**src/rtl/audio_frame_fifo_if.sv**
```systemverilog
// rtl/audio_frame_fifo_if.sv - frame write/read, status and interrupt signals of audio_frame_fifo
interface audio_frame_fifo_if #(
  parameter int SAMPLE_WIDTH = 24,
  parameter int DEPTH_LOG2   = 4
);
  logic [SAMPLE_WIDTH-1:0] wr_l;
  logic [SAMPLE_WIDTH-1:0] wr_r;
  logic                    wr_valid;
  logic                    wr_full;
  logic [SAMPLE_WIDTH-1:0] rd_l;
  logic [SAMPLE_WIDTH-1:0] rd_r;
  logic                    rd_valid;
  logic                    rd_full;
  logic [DEPTH_LOG2:0]     level;
  logic                    overflow;
  logic [15:0]             underrun_cnt;
  logic                    clr_status;
  logic                    irq_low;

  modport slave (
    input  wr_l, wr_r, wr_valid, rd_full, clr_status,
    output wr_full, rd_l, rd_r, rd_valid, level, overflow, underrun_cnt, irq_low
  );

  modport master (
    output wr_l, wr_r, wr_valid, rd_full, clr_status,
    input  wr_full, rd_l, rd_r, rd_valid, level, overflow, underrun_cnt, irq_low
  );
endinterface

```
**src/rtl/audio_frame_fifo.sv**
```systemverilog
// rtl/audio_frame_fifo.sv - stereo frame FIFO between bus audio registers and the I2S master
// Optional level-low interrupt enabled by defining AUDIO_FIFO_IRQ_LOW_EN.
module audio_frame_fifo #(
  parameter int DEPTH_LOG2    = 4,
  parameter int SAMPLE_WIDTH  = 24,
  parameter int LOW_WATERMARK = 4
) (
  input logic               clk,
  input logic               reset,
  audio_frame_fifo_if.slave bus
);
  localparam int DEPTH = 1 << DEPTH_LOG2;
  localparam int LW    = DEPTH_LOG2 + 1;
  localparam logic [LW-1:0] DEPTH_LVL = LW'(DEPTH);

  if (DEPTH_LOG2 < 2 || DEPTH_LOG2 > 8 || LOW_WATERMARK < 0 || LOW_WATERMARK >= DEPTH) begin : g_bad_param
    $error("audio_frame_fifo: DEPTH_LOG2 or LOW_WATERMARK out of range");
  end

  typedef logic [2*SAMPLE_WIDTH-1:0] frame_t;

  frame_t                  mem_q [DEPTH];
  frame_t                  rd_frame;
  logic [DEPTH_LOG2-1:0]   wr_ptr_q, wr_ptr_d;
  logic [DEPTH_LOG2-1:0]   rd_ptr_q, rd_ptr_d;
  logic [LW-1:0]           level_q, level_d;
  logic                    wr_full_q, wr_full_d;
  logic                    rd_valid_q, rd_valid_d;
  logic [SAMPLE_WIDTH-1:0] rd_l_q, rd_l_d;
  logic [SAMPLE_WIDTH-1:0] rd_r_q, rd_r_d;
  logic                    overflow_q, overflow_d;
  logic                    starved_q, starved_d;
  logic [15:0]             underrun_q, underrun_d;
  logic                    wr_accept;
  logic                    wr_drop;
  logic                    pop;
  logic                    starve_rise;

  // Pops are blocked while rd_valid is high so the I2S full flag gets a cycle to react.
  always_comb begin
    wr_accept   = bus.wr_valid && (level_q != DEPTH_LVL);
    wr_drop     = bus.wr_valid && (level_q == DEPTH_LVL);
    pop         = (level_q != '0) && !bus.rd_full && !rd_valid_q;
    rd_frame    = mem_q[rd_ptr_q];

    wr_ptr_d    = wr_accept ? wr_ptr_q + 1'b1 : wr_ptr_q;
    rd_ptr_d    = pop ? rd_ptr_q + 1'b1 : rd_ptr_q;

    level_d = level_q;
    case ({wr_accept, pop})
      2'b10:   level_d = level_q + 1'b1;
      2'b01:   level_d = level_q - 1'b1;
      default: level_d = level_q;
    endcase
    wr_full_d   = (level_d == DEPTH_LVL);

    rd_valid_d  = pop;
    rd_l_d      = pop ? rd_frame[2*SAMPLE_WIDTH-1:SAMPLE_WIDTH] : rd_l_q;
    rd_r_d      = pop ? rd_frame[SAMPLE_WIDTH-1:0] : rd_r_q;

    starved_d   = (level_q == '0) && !bus.rd_full;
    starve_rise = starved_d && !starved_q;

    // A set/increment event in the clear cycle wins over the clear.
    overflow_d = overflow_q;
    if (bus.clr_status) overflow_d = 1'b0;
    if (wr_drop)        overflow_d = 1'b1;

    underrun_d = underrun_q;
    if (bus.clr_status) underrun_d = '0;
    if (starve_rise) begin
      if (bus.clr_status)               underrun_d = 16'd1;
      else if (underrun_q != 16'hFFFF)  underrun_d = underrun_q + 16'd1;
    end
  end

  always_ff @(posedge clk) begin
    if (wr_accept) mem_q[wr_ptr_q] <= {bus.wr_l, bus.wr_r};
  end

  always_ff @(posedge clk) begin
    if (reset) begin
      wr_ptr_q   <= '0;
      rd_ptr_q   <= '0;
      level_q    <= '0;
      wr_full_q  <= 1'b0;
      rd_valid_q <= 1'b0;
      rd_l_q     <= '0;
      rd_r_q     <= '0;
      overflow_q <= 1'b0;
      starved_q  <= 1'b0;
      underrun_q <= '0;
    end else begin
      wr_ptr_q   <= wr_ptr_d;
      rd_ptr_q   <= rd_ptr_d;
      level_q    <= level_d;
      wr_full_q  <= wr_full_d;
      rd_valid_q <= rd_valid_d;
      rd_l_q     <= rd_l_d;
      rd_r_q     <= rd_r_d;
      overflow_q <= overflow_d;
      starved_q  <= starved_d;
      underrun_q <= underrun_d;
    end
  end

`ifdef AUDIO_FIFO_IRQ_LOW_EN
  localparam logic [LW-1:0] WM_LVL = LW'(LOW_WATERMARK);

  logic armed_q, armed_d;
  logic irq_low_q, irq_low_d;

  // Interrupt stays quiet until the buffer has once been filled above the watermark.
  always_comb begin
    armed_d   = armed_q || (level_d > WM_LVL);
    irq_low_d = armed_d && (level_d <= WM_LVL);
  end

  always_ff @(posedge clk) begin
    if (reset) begin
      armed_q   <= 1'b0;
      irq_low_q <= 1'b0;
    end else begin
      armed_q   <= armed_d;
      irq_low_q <= irq_low_d;
    end
  end

  assign bus.irq_low = irq_low_q;
`else
  assign bus.irq_low = 1'b0;
`endif

  assign bus.wr_full      = wr_full_q;
  assign bus.rd_l         = rd_l_q;
  assign bus.rd_r         = rd_r_q;
  assign bus.rd_valid     = rd_valid_q;
  assign bus.level        = level_q;
  assign bus.overflow     = overflow_q;
  assign bus.underrun_cnt = underrun_q;
endmodule

```
**src/flat_wrapper.sv**
```systemverilog
// flat-port wrapper written by rule: the top's interface ports become plain ports
module audio_frame_fifo_flat 
#(
  parameter int DEPTH_LOG2    = 4,
  parameter int SAMPLE_WIDTH  = 24,
  parameter int LOW_WATERMARK = 4
)
  (clk, reset, bus_wr_l, bus_wr_r, bus_wr_valid, bus_rd_full, bus_clr_status, bus_wr_full, bus_rd_l, bus_rd_r, bus_rd_valid, bus_level, bus_overflow, bus_underrun_cnt, bus_irq_low);
  audio_frame_fifo_if #(.SAMPLE_WIDTH(SAMPLE_WIDTH), .DEPTH_LOG2(DEPTH_LOG2)) bus_i ();
  input logic clk;
  input logic reset;
  input wire logic [$bits(bus_i.wr_l)-1:0] bus_wr_l;
  input wire logic [$bits(bus_i.wr_r)-1:0] bus_wr_r;
  input wire logic [$bits(bus_i.wr_valid)-1:0] bus_wr_valid;
  input wire logic [$bits(bus_i.rd_full)-1:0] bus_rd_full;
  input wire logic [$bits(bus_i.clr_status)-1:0] bus_clr_status;
  output wire logic [$bits(bus_i.wr_full)-1:0] bus_wr_full;
  output wire logic [$bits(bus_i.rd_l)-1:0] bus_rd_l;
  output wire logic [$bits(bus_i.rd_r)-1:0] bus_rd_r;
  output wire logic [$bits(bus_i.rd_valid)-1:0] bus_rd_valid;
  output wire logic [$bits(bus_i.level)-1:0] bus_level;
  output wire logic [$bits(bus_i.overflow)-1:0] bus_overflow;
  output wire logic [$bits(bus_i.underrun_cnt)-1:0] bus_underrun_cnt;
  output wire logic [$bits(bus_i.irq_low)-1:0] bus_irq_low;
  assign bus_i.wr_l = bus_wr_l;
  assign bus_i.wr_r = bus_wr_r;
  assign bus_i.wr_valid = bus_wr_valid;
  assign bus_i.rd_full = bus_rd_full;
  assign bus_i.clr_status = bus_clr_status;
  assign bus_wr_full = bus_i.wr_full;
  assign bus_rd_l = bus_i.rd_l;
  assign bus_rd_r = bus_i.rd_r;
  assign bus_rd_valid = bus_i.rd_valid;
  assign bus_level = bus_i.level;
  assign bus_overflow = bus_i.overflow;
  assign bus_underrun_cnt = bus_i.underrun_cnt;
  assign bus_irq_low = bus_i.irq_low;
  audio_frame_fifo #(.DEPTH_LOG2(DEPTH_LOG2), .SAMPLE_WIDTH(SAMPLE_WIDTH), .LOW_WATERMARK(LOW_WATERMARK)) u_core (.clk(clk), .reset(reset), .bus(bus_i));
endmodule
```
**config.mk**
```make
export PLATFORM = ihp-sg13g2
export DESIGN_NAME = audio_frame_fifo_flat
export DESIGN_NICKNAME = d
export VERILOG_FILES = /design/src/rtl/audio_frame_fifo_if.sv /design/src/rtl/audio_frame_fifo.sv /design/src/flat_wrapper.sv
export SDC_FILE = /design/constraint.sdc
export NUM_CORES = 1
export LEC_CHECK = 0
export BUFFER_PORTS_ARGS = -buffer_cell sg13g2_buf_2
export CAP_MARGIN = 30
export CORE_MARGIN = 35
export CORE_UTILIZATION = 56
export CTS_BUF_LIST = sg13g2_buf_8
export CTS_CLUSTER_DIAMETER = 50
export DETAILED_ROUTE_END_ITERATION = 8
export PLACE_DENSITY_LB_ADDON = 0.3
export SETUP_SLACK_MARGIN = 0.15
export SKIP_LAST_GASP = 1
export SYNTH_ARGS = -nofsm -noshare
export SYNTH_HDL_FRONTEND = slang
export SYNTH_SLANG_ARGS = --single-unit
```
**constraint.sdc**
```tcl
create_clock -name clk -period 1.5 [get_ports clk]
set_input_delay 0.225 -clock clk [delete_from_list [all_inputs] [get_ports clk]]
set_output_delay 0.225 -clock clk [all_outputs]
set_load 0.03 [all_outputs]
```
==> flow_summary.json, run 1 <==
{
  "cts_made_buffers": 171,
  "synth_area_leaders": "dfrbpq_1 58%, mux2_1 22%, mux4_1 10%",
  "cp_top_family": "buffers and inverters",
  "hold_path.class": "in -> reg",
  "synthTopCellsByCount": "866 x mux2_1, 849 x dfrbpq_1, 192 x mux4_1, 155 x buf_1, 109 x nand2_1",
  "io_buffers": 124,
  "synth_cell_types": 38,
  "synth_area_um2": 71500,
  "start_util_pct": 56.9,
  "ys.warnings.count": 1,
  "antenna_cells": 0,
  "num-nets-final": 3951,
  "num_vias": 23600,
  "drc": 0,
  "io-pin-count": 126,
  "drt.antenna.violating_nets": 0,
  "grt.overflow.total": 0,
  "drv_slew": 0,
  "drv_fanout": 1,
  "final_area_um2": 89800,
  "grt_max_degree": 17,
  "die_h_um": 427,
  "drive_gt1_share_pct": 16.9,
  "path_buf_inv": 4,
  "place.gp.congestion": 0.494,
  "finalCriticalPeriod_ns": 1.47,
  "crit_start": "u_core.bus.level[0]$_SDFF_PP0_",
  "multi_input_area_um2": 26000,
  "ys_seq_area_share_pct": 58.2,
  "rows": 93,
  "cp_max_fo": 8,
  "power_density_nw_per_um2": 617,
  "register_area_um2": 41600,
  "grt_first_pass_wirelength_mm": 198,
  "crit_arrival_ns": 1.80,
  "required_ns": 1.83,
  "firstDrtPassIters": 4,
  "htreeDepth": 5,
  "drt-initial-drc-count": 1002,
  "reg2reg_to": "u_core.mem_q[6][12]$_DFFE_PP_",
  "reg2regPathDepth": 9,
  "syn_avg_cell_area_um2": 28.3,
  "yosys.area.top_type": "dfrbpq_1",
  "clk_path_buf_depth": 4,
  "fmax_ghz": 0.679,
  "violations": "fanout limit",
  "synth_top_cell_area_share_pct": 58.2,
  "synthCells": 2525,
  "insertion_delay_ns": 0.45,
  "grt_antenna_before_repair": 0,
  "critPathMaxStageDelay_ns": 0.22,
  "endpoint": "u_core.mem_q[6][12]$_DFFE_PP_",
  "fill_cells": 4724,
  "die_w_um": 427,
  "viasPerCell": 5.97,
  "syn_to_final_growth_pct": 25.6,
  "cap_violations": 0,
  "grt_use_total_pct": 9.14,
  "dpl-instance-area_um2": 80300,
  "root_buffer": "buf_8",
  "end_kind": "flip-flop",
  "p_leak_nw": 3040,
  "die_area_um2": 183000,
  "hold_violations": 0,
  "synth_ff_type": "dfrbpq_1",
  "ys_ff_latch": 849,
  "r2r-start": "u_core.bus.level[0]$_SDFF_PP0_",
  "grt_pass1_vias": 25600,
  "core_um2": 126000,
  "skew_ns": 0.0127,
  "setup_viol": 0,
  "cts_tree": "done",
  "path_cells": "or4_1 -> o21ai_1 -> buf_8 -> nor3_2 -> nand3_1 -> buf_2 -> buf_4 -> buf_8 -> mux2_1",
  "worst_pin_slew_ns": 0.317,
  "taps": 0,
  "slowest_stage": "or4_1",
  "rsz0062_at_grt": "true",
  "reg2reg_slack_ns": 0.03,
  "cts_sinks": 849,
  "cp-start-kind": "flip-flop",
  "clkTransAtPathRegs_ns": 0.03,
  "critPathKind": "reg -> reg",
  "fin_tns_setup_ns": 0,
  "status": "complete, but fails checks",
  "fin_crit_sh_pct": 98.2,
  "vdd_drop_max_mv": 11.7,
  "worst_slew_margin_rel_pct": 87.4,
  "yosysMostFrequentCell": "mux2_1",
  "wl_mm": 134,
  "final_core_util_pct": 71.5,
  "post_drt_wl_per_cell_um": 33.9,
  "cp.depth": 9,
  "cpMostUsedCell": "buf_8",
  "dp_hpwl_mm": 95.3
}
[how the worst min path moves through the flow]
stage	end	slack [ns]	start	depth (start not counted)
after floorplan	u_core.mem_q[11][0]$_DFFE_PP_	0.30	u_core.mem_q[11][0]$_DFFE_PP_	1
after global placement	u_core.bus.overflow$_SDFFE_PP0P_	0.29	u_core.bus.overflow$_SDFFE_PP0P_	2
final	u_core.mem_q[0][36]$_DFFE_PP_	0.14	bus_wr_l[12]	3
after global routing	u_core.mem_q[2][36]$_DFFE_PP_	0.08	bus_wr_l[12]	3
after CTS	u_core.mem_q[6][0]$_DFFE_PP_	0.08	bus_wr_r[0]	3
after detailed placement	u_core.bus.overflow$_SDFFE_PP0P_	0.29	u_core.bus.overflow$_SDFFE_PP0P_	2
[sequential cells by signal (all words and copies together) (netlist names), 4 cells and up]
name / cells
u_core.mem_q: 768
u_core.bus.rd_l: 24
u_core.bus.rd_r: 24
u_core.bus.underrun_cnt: 16
u_core.bus.level: 5
u_core.rd_ptr_q: 4
u_core.wr_ptr_q: 4
[per-stage QoR]
stage	power (mW)	setup WS, ns	hold slack, ns	instances
2_1_floorplan	38.1	0.0357	0.299	3373
3_3_place_gp	39.3	0.00559	0.294	3604
3_5_place_dp	39.5	-0.0291	0.294	3604
4_1_cts	55.3	0.0623	0.0817	3937
5_1_grt	56.8	-0.0653	0.0792	3961
6_report	55.4	0.0273	0.135	3961
[worst register-to-register path, delay by kind of cell (launching register included)]
kind                   cells  stage delay [ns]
DFF                        1             0.19
buffers and inverters      4             0.47
and+or+nand+nor            3             0.35
muxes                      1             0.17
AOI/OAI and AO/OA          1             0.17
[cells in the final DEF (no fill, tap or decap), drive strengths merged, types with 14 or more instances in the layout]
master         n
mux4         192
o21ai         14
nand3         17
a22oi         48
mux2         866
dlygate4sd3   45
nor2          21
inv           61
tiehi        849
dfrbpq       849
nand2        109
a21oi         19
buf          793
nor3          15
[logic make-up (layout without fill, tap and decap cells)]
group | Yosys count | in the layout | synth area share [%]
DFF | 849 | 849 | 58.2
buffers and inverters | 311 | 899 | 5.52
other | 2 | 850 | 0.0203
and+or+nand+nor | 205 | 205 | 2.52
xor gates and xnor gates | 14 | 14 | 0.284
AOI/OAI and AO/OA | 86 | 86 | 1.27
muxes | 1058 | 1058 | 32.2
[power breakdown]
group	switching [mW]	internal [mW]
clock network	6.43	9.35
registers	0.827	33.6
logic	2.15	3.07
[cell type report]
cell class	count	share of cell area, %
flip-flops and latches	849	46.3
multi-input cells	1363	29.0
repair buffers	651	12.4
tie cells	850	6.87
clock buffers	187	4.91
clock inverters	49	0.400
inverters	12	0.0728
[per-layer routing]
metal	wire, um	part of all wire, %	vias to the layer above	global-route usage [%]
Metal1	-	-	12100	-
Metal2	73300	55	11200	22.4
Metal3	58900	44	330	14.8
Metal4	2220	1.7	2	0.0429
Metal5	3	0.0022	-	0
[timing repair]
| action | CTS | global route |
|---|---|---|
| pin swaps | 10 | 17 |
| resized for setup | 163 | 136 |
| endpoints found under the setup margin | 641 | 782 |
| hold buffers | 45 | 0 |
| endpoints found under the hold margin | 140 | 0 |
| setup buffers | 52 | 24 |
No activity file was read; power rests on OpenSTA's default activity.
==> run 2, diff against run 1 <==
--- a/config.mk
+++ b/config.mk
@@ -8,7 +8,7 @@
 export BUFFER_PORTS_ARGS = -buffer_cell sg13g2_buf_2
 export CAP_MARGIN = 30
 export CORE_MARGIN = 35
-export CORE_UTILIZATION = 56
+export CORE_UTILIZATION = 61
 export CTS_BUF_LIST = sg13g2_buf_8
 export CTS_CLUSTER_DIAMETER = 50
 export DETAILED_ROUTE_END_ITERATION = 8
==> constraint.sdc (replaced) <==
create_clock -name clk -period 1.55 [get_ports clk]
set_input_delay 0.2325 -clock clk [delete_from_list [all_inputs] [get_ports clk]]
set_output_delay 0.2325 -clock clk [all_outputs]
set_load 0.03 [all_outputs]
==> flow_summary.json, run 2 (same netlist as run 1, synthesis figures left out) <==
{
  "io-pin-count": 126,
  "drc": 0,
  "syn_to_final_growth_pct": 26.9,
  "clkTransAtPathRegs_ns": 0.03,
  "cp_max_fo": 7,
  "crit_arrival_ns": 2.01,
  "drv_slew": 0,
  "cts_sinks": 849,
  "drt-initial-drc-count": 1685,
  "insertion_delay_ns": 0.46,
  "grt_max_degree": 17,
  "grt_busiest_layer": "Metal2",
  "drive_gt1_share_pct": 16.9,
  "path_buf_inv": 3,
  "viasPerCell": 6.22,
  "die_h_um": 412,
  "post_drt_wl_per_cell_um": 36.0,
  "violations": "fanout limit, setup timing",
  "cp-start-kind": "flip-flop",
  "fmax_ghz": 0.591,
  "skew_ns": 0.0189,
  "wl_metal4_mm": 4.59,
  "power_density_nw_per_um2": 593,
  "finalCriticalPeriod_ns": 1.69,
  "cts_tree": "done",
  "cts_made_buffers": 172,
  "status": "complete, but fails checks",
  "clk_path_buf_depth": 4,
  "grt_use_total_pct": 10.1,
  "path_cells": "or4_1 -> o21ai_1 -> buf_8 -> nor3_2 -> nor2b_2 -> buf_8 -> buf_1 -> mux2_1",
  "wl_metal3_mm": 59.9,
  "grt_util_metal3_pct": 15.9,
  "worst_slack_ns": -0.142,
  "grt_first_pass_wirelength_mm": 203,
  "root_buffer": "buf_8",
  "hold_violations": 0,
  "drt-metal2-wl_mm": 78.9,
  "final_common_cell": "mux2_1",
  "critPathMaxStageDelay_ns": 0.26,
  "place.gp.congestion": 0.502,
  "largest_reg_flops": 768,
  "holdWs_ns": 0.0514,
  "dp_hpwl_mm": 96.0,
  "antenna_cells": 0,
  "register_area_um2": 41600,
  "htreeDepth": 5,
  "grt_antenna_before_repair": 0,
  "fin_crit_sh_pct": 109,
  "worst_pin_slew_ns": 0.321,
  "largest_register": "u_core.mem_q",
  "grtUsagemetal4_pct": 0.133,
  "setup_viol": 252,
  "wl_mm": 144,
  "rsz0062_at_grt": "true",
  "num_vias": 24800,
  "firstDrtPassIters": 5,
  "worst_slew_margin_rel_pct": 87.2,
  "die_w_um": 412,
  "die_area_um2": 170000,
  "hold_path.class": "in -> reg",
  "num-nets-final": 3980,
  "grt_pass1_vias": 25800,
  "cp_top_family": "simple AND/OR/NAND/NOR gates",
  "core_um2": 115000,
  "critPathKind": "reg -> reg",
  "required_ns": 1.87,
  "drv_fanout": 1,
  "start_util_pct": 62.1,
  "io_buffers": 124,
  "cpMostUsedCell": "buf_8",
  "taps": 0,
  "grt.overflow.total": 0,
  "layout_common_cells": "865 x mux2_1, 849 x tiehi, 845 x dfrbpq_1",
  "drt.antenna.violating_nets": 0,
  "cap_violations": 0,
  "p_leak_nw": 2390,
  "use_metal2_pct": 25.1,
  "rows": 89,
  "slowest_stage": "nor2b_2",
  "fill_cells": 3666,
  "multi_input_area_um2": 26000,
  "vdd_drop_max_mv": 14.2,
  "end_kind": "flip-flop",
  "fin_tns_setup_ns": -6.11
}
run 2: changes by cell type in the layout (fill, tap and decap cells not counted), sizes merged:
cell / change
dlygate4sd3: -2
buf: +30
run 2: timing repair:
item | in CTS | in global routing
endpoints found under the hold margin | 99 | 0
endpoints found under the setup margin | 668 | 820
resized for setup | 215 | 176
hold buffers | 43 | 0
pin swaps | 12 | 52
setup buffers | 81 | 51
run 2: layer usage:
layer | share of wire, % | up-vias
Metal2 | 55 | 11900
Metal5 | 0.054 | -
Metal4 | 3.2 | 17
Metal3 | 42 | 681
Metal1 | - | 12200
run 2: layout make-up:
| class | instances | area share, % |
|---|---|---|
| flip-flops and latches | 849 | 45.9 |
| clock buffers | 187 | 4.86 |
| repair buffers | 679 | 13.3 |
| clock inverters | 49 | 0.370 |
| multi-input cells | 1363 | 28.7 |
| inverters | 12 | 0.0720 |
| tie cells | 850 | 6.80 |
run 2: worst min-delay path, delay by kind of cell:
kind                   cells  cell delay, ns
buffers and inverters      1            0.08
and+or+nand+nor            1            0.05
AOI/OAI and AO/OA          1            0.08
run 2: final timing paths:
path	slack, ns	startpoint	cells past startpoint	end
worst max register to register	-0.14	u_core.bus.level[3]$_SDFF_PP0_	8	u_core.mem_q[14][2]$_DFFE_PP_
worst min-delay path	0.05	bus_clr_status	3	u_core.bus.underrun_cnt[0]$_SDFF_PP0_
worst max-delay path	-0.14	u_core.bus.level[3]$_SDFF_PP0_	8	u_core.mem_q[14][2]$_DFFE_PP_
worst min register to register	0.32	u_core.mem_q[6][21]$_DFFE_PP_	1	u_core.mem_q[6][21]$_DFFE_PP_
run 2: per-stage QoR:
stage                     cells  cell area (um^2)  total power, mW  util, %  setup slack, ns
after floorplan            3373             78000             36.9        -           0.0857
after global placement     3578             79500             38.0     69.1          -0.0357
after detailed placement   3578             79500             38.2     69.1          -0.0507
after CTS                  3938             88400             53.4     76.8          0.00355
after global routing       3989             90700             55.1     78.8           -0.187
final                      3989             90700             53.8     78.8           -0.142
run 2: where the power goes:
| group | internal, mW | total, mW | switching (mW) |
|---|---|---|---|
| Sequential | 32.5 | 33.4 | 0.851 |
| Clock | 9.03 | 15.2 | 6.21 |
| Combinational | 3.04 | 5.21 | 2.16 |
| Total | 44.6 | 53.8 | 9.22 |
==> run 3, diff against run 2 <==
--- a/config.mk
+++ b/config.mk
@@ -9,7 +9,7 @@
 export CAP_MARGIN = 30
 export CORE_MARGIN = 35
 export CORE_UTILIZATION = 61
-export CTS_BUF_LIST = sg13g2_buf_8
+export CTS_BUF_LIST = sg13g2_buf_4
 export CTS_CLUSTER_DIAMETER = 50
 export DETAILED_ROUTE_END_ITERATION = 8
 export PLACE_DENSITY_LB_ADDON = 0.3
==> flow_summary.json, run 3 (same netlist as run 1, synthesis figures left out) <==
{
  "layout_common_cells": "865 x mux2_1, 849 x tiehi, 845 x dfrbpq_1",
  "clkTransAtPathRegs_ns": 0.06,
  "hold_violations": 0,
  "drt.antenna.violating_nets": 0,
  "grt_max_degree": 17,
  "grt_antenna_before_repair": 1,
  "cts_tree": "done",
  "status": "complete, but fails checks",
  "whs_path_depth": 3,
  "grt.overflow.total": 0,
  "violations": "fanout limit, setup timing",
  "grt_pass1_vias": 25900,
  "placedCellCount": 3578,
  "die_w_um": 412,
  "dpl-instance-area_um2": 79500,
  "fin_cells": 4002,
  "crit_arrival_ns": 2.07,
  "drc": 0,
  "drive_gt1_share_pct": 16.9,
  "total_power_mw": 48.4,
  "worst_slack_ns": -0.0497,
  "skew_ns": 0.0471,
  "taps": 0,
  "largest_reg_flops": 768,
  "antenna_cells": 0,
  "power_density_nw_per_um2": 542,
  "cpMostUsedCell": "buf_1",
  "start_util_pct": 62.1,
  "firstDrtPassIters": 5,
  "final_area_um2": 89200,
  "syn_to_final_growth_pct": 24.8,
  "cp.depth": 9,
  "slowest_stage": "mux2_1",
  "die_h_um": 412,
  "required_ns": 2.02,
  "path_cells": "buf_1 -> buf_1 -> nor4_2 -> a21oi_2 -> buf_1 -> and4_1 -> buf_8 -> buf_2 -> mux2_1",
  "path_buf_inv": 5,
  "grt_first_pass_wirelength_mm": 201,
  "holdWs_ns": 0.200,
  "drv_fanout": 1,
  "cts_made_buffers": 172,
  "critPathKind": "reg -> reg",
  "drv_slew": 0,
  "final_common_cell": "mux2_1",
  "post_drt_wl_per_cell_um": 35.0,
  "root_buffer": "buf_4",
  "fmax_ghz": 0.625,
  "num-nets-final": 3993,
  "cp_top_family": "buffers and inverters",
  "drt-initial-drc-count": 1389,
  "core_um2": 115000,
  "io-pin-count": 126,
  "htreeDepth": 5,
  "num_vias": 24400,
  "fin_crit_sh_pct": 103,
  "wl_mm": 140,
  "cp_max_fo": 8,
  "end_kind": "flip-flop",
  "worst_pin_slew_ns": 0.340,
  "largest_register": "u_core.mem_q",
  "fin_tns_setup_ns": -0.662,
  "grt_use_total_pct": 9.91,
  "hold_path.class": "in -> reg",
  "p_leak_nw": 2410,
  "critPathMaxStageDelay_ns": 0.22,
  "rsz0062_at_grt": "true",
  "dp_hpwl_mm": 96.0,
  "reg2regPathDepth": 9,
  "setup_viol": 51,
  "finalCriticalPeriod_ns": 1.60,
  "place.gp.congestion": 0.502,
  "cap_violations": 0,
  "worst_slew_margin_rel_pct": 86.4,
  "io_buffers": 124,
  "die_area_um2": 170000,
  "cts_sinks": 849,
  "clk_path_buf_depth": 4,
  "cp-start-kind": "flip-flop",
  "vdd_drop_max_mv": 7.67,
  "viasPerCell": 6.10,
  "insertion_delay_ns": 0.61,
  "rows": 89
}
[run 3: changes by cell type in the layout (fill, tap and decap cells not counted), sizes merged]
cell and delta:
buf -7, inv +10, dlygate4sd3 +10
[run 3: path summary, 6_finish.rpt]
path | from | to | slack, ns
hold reg to reg | u_core.mem_q[9][36]$_DFFE_PP_ | u_core.mem_q[9][36]$_DFFE_PP_ | 0.32
setup / recovery | u_core.bus.level[2]$_SDFF_PP0_ | u_core.mem_q[11][7]$_DFFE_PP_ | -0.05
setup reg to reg | u_core.bus.level[2]$_SDFF_PP0_ | u_core.mem_q[11][7]$_DFFE_PP_ | -0.05
hold / removal | bus_wr_l[21] | u_core.mem_q[4][45]$_DFFE_PP_ | 0.20
[run 3: where the power goes]
part | internal [mW] | switching (mW) | total (mW)
sequential | 32.3 | 0.831 | 33.2
clock | 4.43 | 5.44 | 9.87
combinational | 3.16 | 2.16 | 5.32
total | 39.9 | 8.43 | 48.4
[run 3: metal layers]
metal | track usage (%) | wire [um] | vias up
Metal5 | 0 | 62 | -
Metal4 | 0.0532 | 3260 | 8
Metal3 | 15.8 | 58900 | 522
Metal2 | 24.7 | 77800 | 11700
Metal1 | - | - | 12200
[run 3: what timing repair did]
| action | CTS | global route |
|---|---|---|
| gates resized for setup | 247 | 163 |
| endpoints found under the hold margin | 597 | 0 |
| setup buffers | 81 | 54 |
| setup endpoints to repair | 678 | 829 |
| hold buffers | 53 | 0 |
| pin swaps | 16 | 25 |
[run 3: layout make-up]
cell class                 instances  area (um^2)
multi-input combinational       1363        26000
clock inverter                    59          445
fill                            3851        25900
timing repair buffer             692        12400
sequential                       849        41600
tie                              850         6170
inverter                          12         65.3
clock buffer                     177         2570
[run 3: worst register-to-register path: stages (launching register included)]
cell and delay (ns):
dfrbpq_2 0.20, buf_1 0.12, buf_1 0.11, nor4_2 0.06
a21oi_2 0.15, buf_1 0.11, and4_1 0.21, buf_8 0.12
buf_2 0.17, mux2_1 0.22
[run 3: per-stage QoR]
| stage | setup slack (ns) | utilization, % |
|---|---|---|
| 2_1_floorplan | 0.0857 | - |
| 3_3_place_gp | -0.0357 | 69.1 |
| 3_5_place_dp | -0.0507 | 69.1 |
| 4_1_cts | 0.00420 | 75.7 |
| 5_1_grt | -0.138 | 77.5 |
| 6_report | -0.0497 | 77.5 |
